===== src/rtl/mem_arb_pkg.sv =====
// Shared types and constants for the two-port memory arbiter.
package mem_arb_pkg;

    typedef enum logic {
        PORT_M0 = 1'b0,
        PORT_M1 = 1'b1
    } port_e;

    localparam int DW_DEF       = 8;
    localparam int AW_DEF       = 8;
    localparam int LOCK_MAX_DEF = 16;

    // Width of a counter that must hold values 0..lock_max inclusive.
    function automatic int lock_cnt_w(input int lock_max);
        return $clog2(lock_max + 1);
    endfunction

endpackage


===== src/rtl/rr_arb2.sv =====
// Two-input round-robin grant: combinational grant plus the last-grant register.
module rr_arb2 (
    input  logic       clk,
    input  logic       sync_nreset,
    input  logic [1:0] req,
    output logic [1:0] gnt
);
    import mem_arb_pkg::*;

    port_e      last_grant_d;
    port_e      last_grant_q;
    logic [1:0] gnt_s;

    // On a tie the port that did not win last time is granted.
    always_comb begin
        gnt_s = 2'b00;
        case (req)
            2'b01:   gnt_s = 2'b01;
            2'b10:   gnt_s = 2'b10;
            2'b11:   gnt_s = (last_grant_q == PORT_M1) ? 2'b01 : 2'b10;
            default: gnt_s = 2'b00;
        endcase
    end

    // Remember the winner of any granted cycle.
    always_comb begin
        if (gnt_s[0]) begin
            last_grant_d = PORT_M0;
        end else if (gnt_s[1]) begin
            last_grant_d = PORT_M1;
        end else begin
            last_grant_d = last_grant_q;
        end
    end

    // Reset to port 1 so port 0 takes the first tie.
    always_ff @(posedge clk) begin
        if (!sync_nreset) begin
            last_grant_q <= PORT_M1;
        end else begin
            last_grant_q <= last_grant_d;
        end
    end

    assign gnt = gnt_s;

endmodule


===== src/rtl/mem_arbiter.sv =====
// Two-port round-robin arbiter for a single registered-read memory port.
// Optional bus locking is enabled by defining MEM_ARB_LOCK_EN.
module mem_arbiter #(
    parameter int DW       = mem_arb_pkg::DW_DEF,
    parameter int AW       = mem_arb_pkg::AW_DEF,
    parameter int LOCK_MAX = mem_arb_pkg::LOCK_MAX_DEF
) (
    input  logic          clk,
    input  logic          sync_nreset,
    input  logic          m0_req,
    input  logic          m0_we,
    input  logic [AW-1:0] m0_addr,
    input  logic [DW-1:0] m0_wdata,
    output logic          m0_gnt,
    output logic          m0_rvalid,
    output logic [DW-1:0] m0_rdata,
    input  logic          m1_req,
    input  logic          m1_we,
    input  logic [AW-1:0] m1_addr,
    input  logic [DW-1:0] m1_wdata,
    output logic          m1_gnt,
    output logic          m1_rvalid,
    output logic [DW-1:0] m1_rdata,
`ifdef MEM_ARB_LOCK_EN
    input  logic          m0_lock,
    input  logic          m1_lock,
`endif
    output logic [AW-1:0] mem_addr_out,
    output logic [DW-1:0] mem_data_out,
    output logic          mem_write,
    input  logic [DW-1:0] mem_data_in
);
    import mem_arb_pkg::*;

    localparam int            CW       = lock_cnt_w(LOCK_MAX);
    localparam logic [CW-1:0] LOCK_LIM = CW'(LOCK_MAX);
    localparam logic [CW-1:0] CNT_ONE  = {{(CW-1){1'b0}}, 1'b1};

    logic [1:0]    lock_s;
    logic [1:0]    mask_s;
    logic [1:0]    req_s;
    logic [1:0]    gnt_s;
    logic          owned_s;
    logic [AW-1:0] addr_s;
    logic [DW-1:0] wdata_s;
    logic          write_s;

    logic          rd_pend_d,  rd_pend_q;
    port_e         rd_owner_d, rd_owner_q;
    logic          own_vld_d,  own_vld_q;
    port_e         own_d,      own_q;
    logic [CW-1:0] lock_cnt_d, lock_cnt_q;

`ifdef MEM_ARB_LOCK_EN
    assign lock_s = {m1_lock, m0_lock};
`else
    assign lock_s = 2'b00;
`endif

    // Ownership holds while the owner keeps lock and has not used up LOCK_MAX cycles.
    assign owned_s = own_vld_q & lock_s[own_q] & (lock_cnt_q != LOCK_LIM);

    always_comb begin
        if (owned_s) begin
            mask_s = (own_q == PORT_M0) ? 2'b10 : 2'b01;
        end else begin
            mask_s = 2'b00;
        end
    end

    assign req_s = {m1_req & ~mask_s[1], m0_req & ~mask_s[0]} & {2{sync_nreset}};

    rr_arb2 u_rr_arb2 (
        .clk         (clk),
        .sync_nreset (sync_nreset),
        .req         (req_s),
        .gnt         (gnt_s)
    );

    // Steer the granted port onto the memory pins; idle paths drive zero.
    always_comb begin
        addr_s  = {AW{1'b0}};
        wdata_s = {DW{1'b0}};
        write_s = 1'b0;
        if (gnt_s[0]) begin
            addr_s  = m0_addr;
            write_s = m0_we;
            wdata_s = m0_we ? m0_wdata : {DW{1'b0}};
        end else if (gnt_s[1]) begin
            addr_s  = m1_addr;
            write_s = m1_we;
            wdata_s = m1_we ? m1_wdata : {DW{1'b0}};
        end else begin
            addr_s  = {AW{1'b0}};
            wdata_s = {DW{1'b0}};
            write_s = 1'b0;
        end
    end

    // A granted read returns data on the following cycle to its owner.
    always_comb begin
        rd_pend_d  = (gnt_s[0] & ~m0_we) | (gnt_s[1] & ~m1_we);
        rd_owner_d = gnt_s[1] ? PORT_M1 : PORT_M0;
    end

    // Lock ownership and the consecutive-owned-cycle counter.
    always_comb begin
        own_vld_d  = 1'b0;
        own_d      = own_q;
        lock_cnt_d = {CW{1'b0}};
        if (owned_s) begin
            own_vld_d  = 1'b1;
            lock_cnt_d = lock_cnt_q + CNT_ONE;
        end else if (gnt_s[0] & lock_s[0]) begin
            own_vld_d = 1'b1;
            own_d     = PORT_M0;
        end else if (gnt_s[1] & lock_s[1]) begin
            own_vld_d = 1'b1;
            own_d     = PORT_M1;
        end else begin
            own_vld_d = 1'b0;
        end
    end

    // State registers.
    always_ff @(posedge clk) begin
        if (!sync_nreset) begin
            rd_pend_q  <= 1'b0;
            rd_owner_q <= PORT_M0;
            own_vld_q  <= 1'b0;
            own_q      <= PORT_M0;
            lock_cnt_q <= {CW{1'b0}};
        end else begin
            rd_pend_q  <= rd_pend_d;
            rd_owner_q <= rd_owner_d;
            own_vld_q  <= own_vld_d;
            own_q      <= own_d;
            lock_cnt_q <= lock_cnt_d;
        end
    end

    assign m0_gnt       = gnt_s[0];
    assign m1_gnt       = gnt_s[1];
    assign mem_addr_out = addr_s;
    assign mem_data_out = wdata_s;
    assign mem_write    = write_s;

    assign m0_rvalid = rd_pend_q & (rd_owner_q == PORT_M0);
    assign m1_rvalid = rd_pend_q & (rd_owner_q == PORT_M1);
    assign m0_rdata  = m0_rvalid ? mem_data_in : {DW{1'b0}};
    assign m1_rdata  = m1_rvalid ? mem_data_in : {DW{1'b0}};

endmodule


===== config.mk =====
export PLATFORM = ihp-sg13g2
export DESIGN_NAME = mem_arbiter
export DESIGN_NICKNAME = d
export VERILOG_FILES = /design/src/rtl/mem_arb_pkg.sv /design/src/rtl/rr_arb2.sv /design/src/rtl/mem_arbiter.sv
export SDC_FILE = /design/constraint.sdc
export NUM_CORES = 1
export LEC_CHECK = 0
export BUFFER_PORTS_ARGS = -buffer_cell sg13g2_buf_2
export CAP_MARGIN = 20
export CORE_AREA = 25 25 88 91
export DETAILED_ROUTE_END_ITERATION = 10
export DIE_AREA = 0 0 113 116
export GPL_ROUTABILITY_DRIVEN = 1
export MAX_ROUTING_LAYER = Metal4
export SKIP_CTS_REPAIR_TIMING = 1
export SLEW_MARGIN = 20
export SYNTH_ARGS = -nofsm -noshare
export SYNTH_HDL_FRONTEND = slang
export SYNTH_SLANG_ARGS = --single-unit

===== constraint.sdc =====
create_clock -name clk -period 0.8 [get_ports clk]
set_input_delay 0.12 -clock clk [delete_from_list [all_inputs] [get_ports clk]]
set_output_delay 0.12 -clock clk [all_outputs]
set_load 0.01 [all_outputs]

==> results of run 1 <==
-- layout make-up --
class                   count  area (µm²)  area share (%)
clock buffers               3        27.2            1.37
clock inverters             1        5.44           0.275
inverters                  10        59.9            3.02
multi-input cells          70         644            32.5
flip-flops and latches      3         151            7.60
tie cells                   3        21.8            1.10
repair buffers            104        1070            54.1
-- per-stage QoR --
stage / hold slack, ns / instance area, µm² / worst slack [ns]
after global placement: 0.268 / 1810 / -0.0609
final: 0.136 / 1980 / -0.186
after floorplan: 0.184 / 954 / 0.0481
after detailed placement: 0.283 / 1810 / -0.0641
after global routing: 0.145 / 1980 / -0.270
after CTS: 0.136 / 1840 / -0.206
-- logic make-up after synthesis --
family / share of synthesized area [%]
simple gates: 49.6
flops: 15.6
compound gates: 18.3
buf+inv: 15.6
other cells: 0.772
-- cell usage after synthesis, drive strengths merged --
| cell type | instances |
|---|---|
| and2 | 20 |
| buf | 9 |
| dfrbpq | 3 |
| inv | 10 |
| nand2 | 10 |
| nand2b | 1 |
| nand3 | 10 |
| nand3b | 1 |
| nand4 | 8 |
| nor2b | 1 |
| o21ai | 19 |
| tiehi | 1 |
-- state kept, by name, summed over array words and instances (netlist names) --
name and count:
rd_owner_q 1, u_rr_arb2.last_grant_q 1, rd_pend_q 1
-- per-layer routing --
layer / wire length (µm) / GRT usage, %
Metal5: 0 / -
Metal4: 75 / 0
Metal3: 2130 / 7.61
Metal2: 2880 / 12.8
-- how the worst max path moves through the flow --
stage                      end  slack [ns]
3_3_place_gp   mem_data_out[7]       -0.06
6_report       mem_data_out[3]       -0.19
4_1_cts        mem_data_out[3]       -0.21
5_1_grt        mem_addr_out[7]       -0.27
2_1_floorplan  mem_addr_out[0]        0.05
3_5_place_dp   mem_data_out[1]       -0.06
-- power groups by stage --
stage	Clock [µW]	Combinational (µW)	Sequential (µW)
after floorplan	0	115	214
after global placement	0	285	214
after detailed placement	0	290	214
after CTS	131	292	212
after global routing	148	352	215
final	127	323	215
==> key figures, run 1 <==
Worst setup path
  • Crit path max-delay family: buffers and inverters
  • Worst Path Max Fanout: 5
  • CP arrival: 0.87 ns
  • Startpoint types: flop
  • Setup crit start: u_rr_arb2.last_grant_q
  • CP Capture Type: output pin
  • Stages on worst setup path: 6
  • RR Endpoint: u_rr_arb2.last_grant_q
  • Critical Path, Cell by Cell: nand2b_1 -> nand3_1 -> buf_4 -> buf_8 -> o21ai_1 -> buf_2
  • R2R setup slack: 0.05 ns
  • CP Class: flop to output pin
  • Largest stage delay, worst path: 0.19 ns
  • FF-to-FF path depth: 6
  • Critical Path Slowest Stage Cell: dfrbpq_2
  • Worst r2r src: u_rr_arb2.last_grant_q
  • Worst Path Buf+Inv: 3
  • Data required time of the worst path: 0.68 ns

Clock tree
  • CTS Root Cell: buf_2
  • Num CTS Buffers: 3
  • CTS tree: done
  • Clock Latency Late Sink: 0.13 ns
  • Clk sinks: 3
  • Clock-pin slew on the worst setup and hold paths: 0.03 ns
  • # H-tree levels: 1
  • Worst-case clock buffer depth: 2

GRT
  • Initial antenna violation count: 0
  • Vias in the first global route: 911
  • Grt total ovfl: 0
  • Pin count of the biggest net entering global routing: 9
  • First-pass GRT wire length: 6.92 mm
  • Overall global routing resource usage: 6.86%

Power and ir drop
  • Worst VDD drop: 2.72 mV
  • Net Sw Power: 195 µW
  • Pwr/cell area: 335 mW/mm²
  • Power share of the sequential group: 32.3%
  • Switching share of total power: 29.3%
  • P_leak: 0.141 µW
  • Clock power frac: 19.1%
  • Pint: 470 µW
  • Combinational power share: 48.6%
  • Power Total: 665 µW

Layout
  • Util after Layout: 49.4%
  • Area Growth Syn to Fin: 111%
  • Antenna Cells: 0
  • Most common cell after layout, fill and taps aside: buf_2
  • NumNets Final: 241
  • Fillers: 262
  • Most frequent cells in the layout: buf_2, o21ai_1, and2_1, nand3_1, inv_1
  • Share of cells above drive strength 1: 53.6%
  • Post-route insts no fill: 194

Placement
  • Detail Placement HPWL: 4.49 mm
  • Buffers on Ports: 82
  • GPL Wtd Cong: 0.758
  • Placed cell count: 186

Timing
  • Final Cycle Share: 123%
  • Hold Vio Cnt, Final: 0
  • Final Critical Period: 0.986 ns
  • Fmax: 1010 MHz
  • Worst-Margin Slew: 0.117 ns
  • Final WS setup: -0.186 ns
  • Final Max Slew Viols: 0
  • Final setup fails: 30
  • Slew margin rel.: 95.3%
  • Max-fanout violation count: 0
  • RSZ-0062 raised after global routing: yes
  • Final setup TNS: -3.17 ns
  • Setup Skew: 0.00115 ns

Yosys
  • Area contributors post-synth: and2_1, o21ai_1, dfrbpq_1
  • Synthesized flop and latch total: 3
  • Yosys warns: 1
  • Share of the synthesized area in the top cell type: 19.3%
  • Synthesized area: 940 µm²
  • Seq/Total Area, Yosys: 15.6%
  • Synth cell types: 15
  • Avg Inst Size Synth: 10.1 µm²
  • Gate Count Post-Synth: 93
  • Area leader, netlist: and2_1

Routing
  • DR DRC count: 0
  • Antenna viol nets, final: 0
  • Final Routed Wirelength: 5.09 mm
  • Via count: 969
  • DRT iter0 DRCs: 48
  • WL/cell: 26.2 µm
  • Drt pass-1 iters: 4
  • DR vias/cell: 4.99

Floorplanning
  • Rows: 17
  • # Taps: 0
  • DIE HEIGHT: 116 µm
  • Starting Density: 23.4%
  • Die W: 113 µm
  • Core area: 0.00401 mm²
  • I/O Pins: 83
  • Die area: 0.0131 mm²

Min path
  • WHS Endpoint: u_rr_arb2.last_grant_q
  • Hold Path Class: input pin to flop
  • Hold path depth: 2
  • Hold Crit Start: sync_nreset

Status
  • Status: complete, but fails checks
  • Failing checks: setup timing

Run
  • Maxcap violations: 0
Note: power is estimated with default switching activity, not from simulation.
==> run 2: changes to the inputs <==
--- a/config.mk
+++ b/config.mk
@@ -12,6 +12,7 @@
 export DIE_AREA = 0 0 113 116
 export GPL_ROUTABILITY_DRIVEN = 1
 export MAX_ROUTING_LAYER = Metal4
+export PLACE_DENSITY_LB_ADDON = 0.08
 export SKIP_CTS_REPAIR_TIMING = 1
 export SLEW_MARGIN = 20
 export SYNTH_ARGS = -nofsm -noshare
==> run 2 against run 1 <==
Net effect: the flow still finishes with violations (setup timing); routed wire length shrank 3.4%; register-to-register slack lost 0.02 ns; flip-flop and latch count is the same; via count shrank 4.9%; total power shrank 1.0%; combinational power shrank 2%; first-iteration DRC count shrank 23%; die area is the same; maximum frequency shrank 2.5%; final cell count grew 2.6%.
==> key figures, run 2 (synthesized netlist as in run 1, its figures left out) <==
Timing
  • WHS: 0.201 ns
  • Worst-Margin Slew: 0.103 ns
  • Setup Skew: 0.00127 ns
  • Final Critical Period: 1.01 ns
  • RSZ-0062 raised after global routing: yes
  • Slew margin rel.: 95.9%
  • Max-fanout violation count: 0
  • Hold Vio Cnt, Final: 0
  • Final setup fails: 33
  • Final Max Slew Viols: 0
  • Final Cycle Share: 126%
  • Fmax: 989 MHz
  • Final WS setup: -0.211 ns

Floorplanning
  • Rows: 17
  • # Taps: 0
  • DIE HEIGHT: 116 µm
  • Die area: 0.0131 mm²
  • I/O Pins: 83
  • Starting Density: 23.4%
  • Die W: 113 µm
  • Core area: 0.00401 mm²

Placement
  • Post-DP Area: 0.00181 mm²
  • Detail Placement HPWL: 4.33 mm
  • Buffers on Ports: 82
  • Dpl ws: -0.0783 ns
  • Placed cell count: 190
  • GPL Wtd Cong: 0.655

Clock tree
  • Clock Latency Late Sink: 0.13 ns
  • Num CTS Buffers: 3
  • Worst-case clock buffer depth: 2
  • CTS Root Cell: buf_2
  • # H-tree levels: 1
  • Clock-pin slew on the worst setup and hold paths: 0.03 ns
  • CTS tree: done
  • Clk sinks: 3

Routing
  • DRT iter0 DRCs: 37
  • Antenna viol nets, final: 0
  • Final Routed Wirelength: 4.92 mm
  • Via count: 922
  • WL/cell: 24.7 µm
  • Drt pass-1 iters: 4
  • DR vias/cell: 4.63
  • DR DRC count: 0

Layout
  • NumNets Final: 246
  • Most frequent cells in the layout: buf_2, o21ai_1, and2_1, buf_1, inv_1
  • Fillers: 275
  • Post-route insts no fill: 199
  • Area Growth Syn to Fin: 109%
  • Util after Layout: 48.9%
  • Area of the multi-input gates: 644 µm²
  • Finished Cell Area: 0.00196 mm²
  • Storage cell area: 149 µm²
  • Largest regs: rd_owner_q (1), rd_pend_q (1), u_rr_arb2.last_grant_q (1)
  • Most common cell after layout, fill and taps aside: buf_2
  • Antenna Cells: 0
  • Share of cells above drive strength 1: 50.8%

Run
  • Maxcap violations: 0

Worst setup path
  • Data required time of the worst path: 0.68 ns
  • CP Capture Type: output pin
  • CP Class: flop to output pin
  • CP arrival: 0.89 ns
  • R2R setup slack: 0.03 ns
  • Worst Path Max Fanout: 8
  • Startpoint types: flop

Status
  • Status: complete, but fails checks
  • Failing checks: setup timing

Power and ir drop
  • Worst VDD drop: 3.60 mV
  • Pwr/cell area: 335 mW/mm²
  • P_leak: 0.139 µW

GRT
  • Grt total ovfl: 0
  • First-pass GRT wire length: 6.65 mm
  • Initial antenna violation count: 0
  • Overall global routing resource usage: 6.71%
  • Pin count of the biggest net entering global routing: 9
  • Vias in the first global route: 874

Min path
  • Hold Path Class: input pin to flop
==> run 2: routing by layer <==
metal	wire length, µm	up-vias	track usage, %
Metal1	-	519	-
Metal2	3290	401	14.2
Metal3	1620	2	6.05
Metal4	5	0	0
Metal5	0	-	-
==> run 2: final timing paths <==
kind         depth (start not counted)                endpoint              startpoint
max                                  6         mem_data_out[4]  u_rr_arb2.last_grant_q
min                                  3  u_rr_arb2.last_grant_q             sync_nreset
max reg2reg                          6  u_rr_arb2.last_grant_q  u_rr_arb2.last_grant_q
min reg2reg                          3  u_rr_arb2.last_grant_q  u_rr_arb2.last_grant_q
==> run 2: cell type report <==
type                    count  area share [%]
multi-input cells          70            32.8
flip-flops and latches      3            7.59
inverters                  10            2.78
tie cells                   3            1.11
repair buffers            109            54.0
clock inverters             1           0.278
clock buffers               3            1.39
==> run 2: metrics by stage <==
stage	TNS, ns	power [µW]
3_5_place_dp	-0.989	503
3_3_place_gp	-0.819	499
5_1_grt	-5.90	705
4_1_cts	-4.59	634
6_report	-3.79	658
2_1_floorplan	0	329
==> run 2: report_power, final <==
group | total [µW] | internal, µW | switching [µW]
logic | 318 | 177 | 141
clock network | 126 | 76.8 | 48.9
registers | 214 | 211 | 3.25
total | 658 | 464 | 193
==> run 2: worst max-delay path: stages (launching register included) <==
cell,delay [ns]
dfrbpq_2,0.19
nand2b_1,0.07
nand3_1,0.08
buf_4,0.11
buf_8,0.09
o21ai_1,0.10
buf_2,0.11
==> run 3: changes to the inputs <==
--- a/config.mk
+++ b/config.mk
@@ -5,6 +5,7 @@
 export SDC_FILE = /design/constraint.sdc
 export NUM_CORES = 1
 export LEC_CHECK = 0
+export ABC_AREA = 1
 export BUFFER_PORTS_ARGS = -buffer_cell sg13g2_buf_2
 export CAP_MARGIN = 20
 export CORE_AREA = 25 25 88 91
==> run 3 against run 2 <==
Net effect: the flow still finishes with violations (setup timing); die area is the same; count of clock-buffer cells in the layout is the same; area after synthesis shrank 1.2%; worst hold slack improved by 0.0035 ns; setup slack gained 0.047 ns; sequential power is 2% higher; critical path depth did not move; utilization rose by 1.3 points; clock power is 5% lower; first-iteration DRC count increased by 14%; highest routed layer unchanged.
==> key figures, run 3 <==
Yosys
  • Top-count cell post-synth: inv_1
  • Yosys warns: 1
  • Area leader, netlist: dfrbpq_1
  • Top_reg_cell synth: dfrbpq_1
  • Synthesized flop and latch total: 3
  • Synth cell types: 16
  • Avg Inst Size Synth: 9.20 µm²
  • Synthesized area: 929 µm²
  • Area contributors post-synth: dfrbpq_1, nand2_1, nor2_1
  • Gate Count Post-Synth: 101
  • Seq/Total Area, Yosys: 15.8%
  • Post-synth top cells: inv_1, nand2_1, nor2_1
  • Share of the synthesized area in the top cell type: 15.8%

Layout
  • Share of cells above drive strength 1: 57.3%
  • NumNets Final: 253
  • Fillers: 278
  • Largest regs: rd_owner_q (1), rd_pend_q (1), u_rr_arb2.last_grant_q (1)
  • Most common cell after layout, fill and taps aside: buf_2
  • Finished Cell Area: 0.00201 mm²
  • Antenna Cells: 0
  • Area Growth Syn to Fin: 117%
  • Most frequent cells in the layout: buf_2, inv_1, nand2_1, nor2_2, buf_1

Timing
  • Setup Skew: 0.000414 ns
  • WHS: 0.205 ns
  • Final WS setup: -0.164 ns
  • Final Critical Period: 0.964 ns
  • Final Max Slew Viols: 0
  • Hold Vio Cnt, Final: 0
  • Fmax: 1040 MHz
  • Worst-Margin Slew: 0.143 ns
  • Slew margin rel.: 94.3%
  • RSZ-0062 raised after global routing: yes
  • Final Cycle Share: 120%
  • Final setup fails: 19
  • Max-fanout violation count: 0

Worst setup path
  • Critical Path Slowest Stage Cell: dfrbpq_2
  • RR Endpoint: rd_pend_q
  • Worst Path Max Fanout: 8
  • FF-to-FF path depth: 6
  • R2R setup slack: 0.03 ns
  • CP arrival: 0.84 ns
  • CP Class: flop to output pin
  • CP Capture Type: output pin
  • Worst r2r src: u_rr_arb2.last_grant_q
  • Largest stage delay, worst path: 0.19 ns
  • Critical Path, Cell by Cell: buf_2 -> nand2_2 -> nand2_2 -> buf_8 -> o21ai_1 -> buf_2
  • Data required time of the worst path: 0.68 ns
  • Startpoint types: flop

Routing
  • DRT iter0 DRCs: 42
  • WL/cell: 24.7 µm
  • DR DRC count: 0
  • Antenna viol nets, final: 0
  • Final Routed Wirelength: 5.09 mm
  • DR vias/cell: 4.46
  • Via count: 919
  • Drt pass-1 iters: 4

Floorplanning
  • I/O Pins: 83
  • Starting Density: 23.2%
  • DIE HEIGHT: 116 µm
  • # Taps: 0
  • Rows: 17
  • Core area: 0.00401 mm²
  • Die W: 113 µm
  • Die area: 0.0131 mm²

Clock tree
  • Worst-case clock buffer depth: 2
  • Clock-pin slew on the worst setup and hold paths: 0.03 ns
  • CTS Root Cell: buf_2
  • # H-tree levels: 1
  • CTS tree: done
  • Clock Latency Late Sink: 0.13 ns
  • Num CTS Buffers: 3
  • Clk sinks: 3

Placement
  • Post-DP Area: 0.00182 mm²
  • GPL Wtd Cong: 0.726
  • Detail Placement HPWL: 4.44 mm
  • Buffers on Ports: 82

GRT
  • Overall global routing resource usage: 6.65%
  • Vias in the first global route: 882
  • Pin count of the biggest net entering global routing: 9
  • Initial antenna violation count: 0
  • Grt total ovfl: 0
  • First-pass GRT wire length: 6.67 mm

Min path
  • Hold Crit Start: m1_we
  • Hold path depth: 2
  • Hold Path Class: input pin to flop
  • WHS Endpoint: rd_pend_q

Status
  • Failing checks: setup timing
  • Status: complete, but fails checks

Power and ir drop
  • P_leak: 0.138 µW
  • Pwr/cell area: 329 mW/mm²
  • Worst VDD drop: 1.29 mV

Run
  • Maxcap violations: 0
[run 3: cell types whose count changed after synthesis, moves of 2 or more]
cell	delta
buf_2	-2
nand2_1	+8
inv_1	+12
o21ai_1	-9
nor2_1	+17
buf_1	-3
and2_1	-20
nand2_2	+4
[run 3: where the power goes]
part           switching [µW]  internal (µW)
clock network            43.4           76.7
logic                     152            172
registers                4.45            213
total                     200            462
[run 3: critical path: cells and delay by family (launching register included)]
| family | cells | cell delay (ns) |
|---|---|---|
| buffers and inverters | 3 | 0.29 |
| flip-flops | 1 | 0.19 |
| AND/OR/NAND/NOR | 2 | 0.13 |
| AO/OA/AOI/OAI | 1 | 0.10 |
[run 3: final cells by class]
| cell class | instances | area (µm²) | share of cell area (%) |
|---|---|---|---|
| timing repair buffer | 103 | 1030 | 51.2 |
| multi-input combinational | 70 | 642 | 31.9 |
| sequential | 3 | 151 | 7.48 |
| inverter | 23 | 134 | 6.67 |
| clock buffer | 3 | 27.2 | 1.35 |
| tie | 3 | 21.8 | 1.08 |
| clock inverter | 1 | 5.44 | 0.271 |
[run 3: how the worst max path moves through the flow]
stage                                      start              end  depth (start not counted)
after global placement               sync_nreset  mem_addr_out[7]                          7
after global routing      u_rr_arb2.last_grant_q  mem_addr_out[2]                          6
after CTS                 u_rr_arb2.last_grant_q        mem_write                          6
final                     u_rr_arb2.last_grant_q  mem_addr_out[0]                          6
after floorplan           u_rr_arb2.last_grant_q  mem_addr_out[0]                          5
after detailed placement             sync_nreset        mem_write                          7
[run 3: kinds of logic after synthesis]
kind of cell | share of synthesized area [%]
buffers and inverters | 19.3
AND/OR/NAND/NOR | 54.3
other | 0.781
flip-flops | 15.8
AO/OA/AOI/OAI | 9.77
[run 3: routing by layer]
metal / up-vias / track usage, % / routed length (µm)
Metal5: - / - / 0
Metal4: 0 / 0 / 52
Metal3: 8 / 7.08 / 2050
Metal2: 389 / 12.8 / 2990
Metal1: 522 / - / -
[run 3: through the flow]
stage | std cells | setup TNS, ns | utilization (%) | setup WS [ns] | total power, µW
floorplan | 103 | 0 | - | 0.0701 | 323
global placement | 198 | -0.0345 | 45.4 | -0.00922 | 499
detailed placement | 198 | -0.239 | 45.4 | -0.0267 | 506
CTS | 202 | -3.01 | 46.2 | -0.156 | 629
global route | 206 | -4.13 | 50.2 | -0.230 | 706
finish | 206 | -2.58 | 50.2 | -0.164 | 663
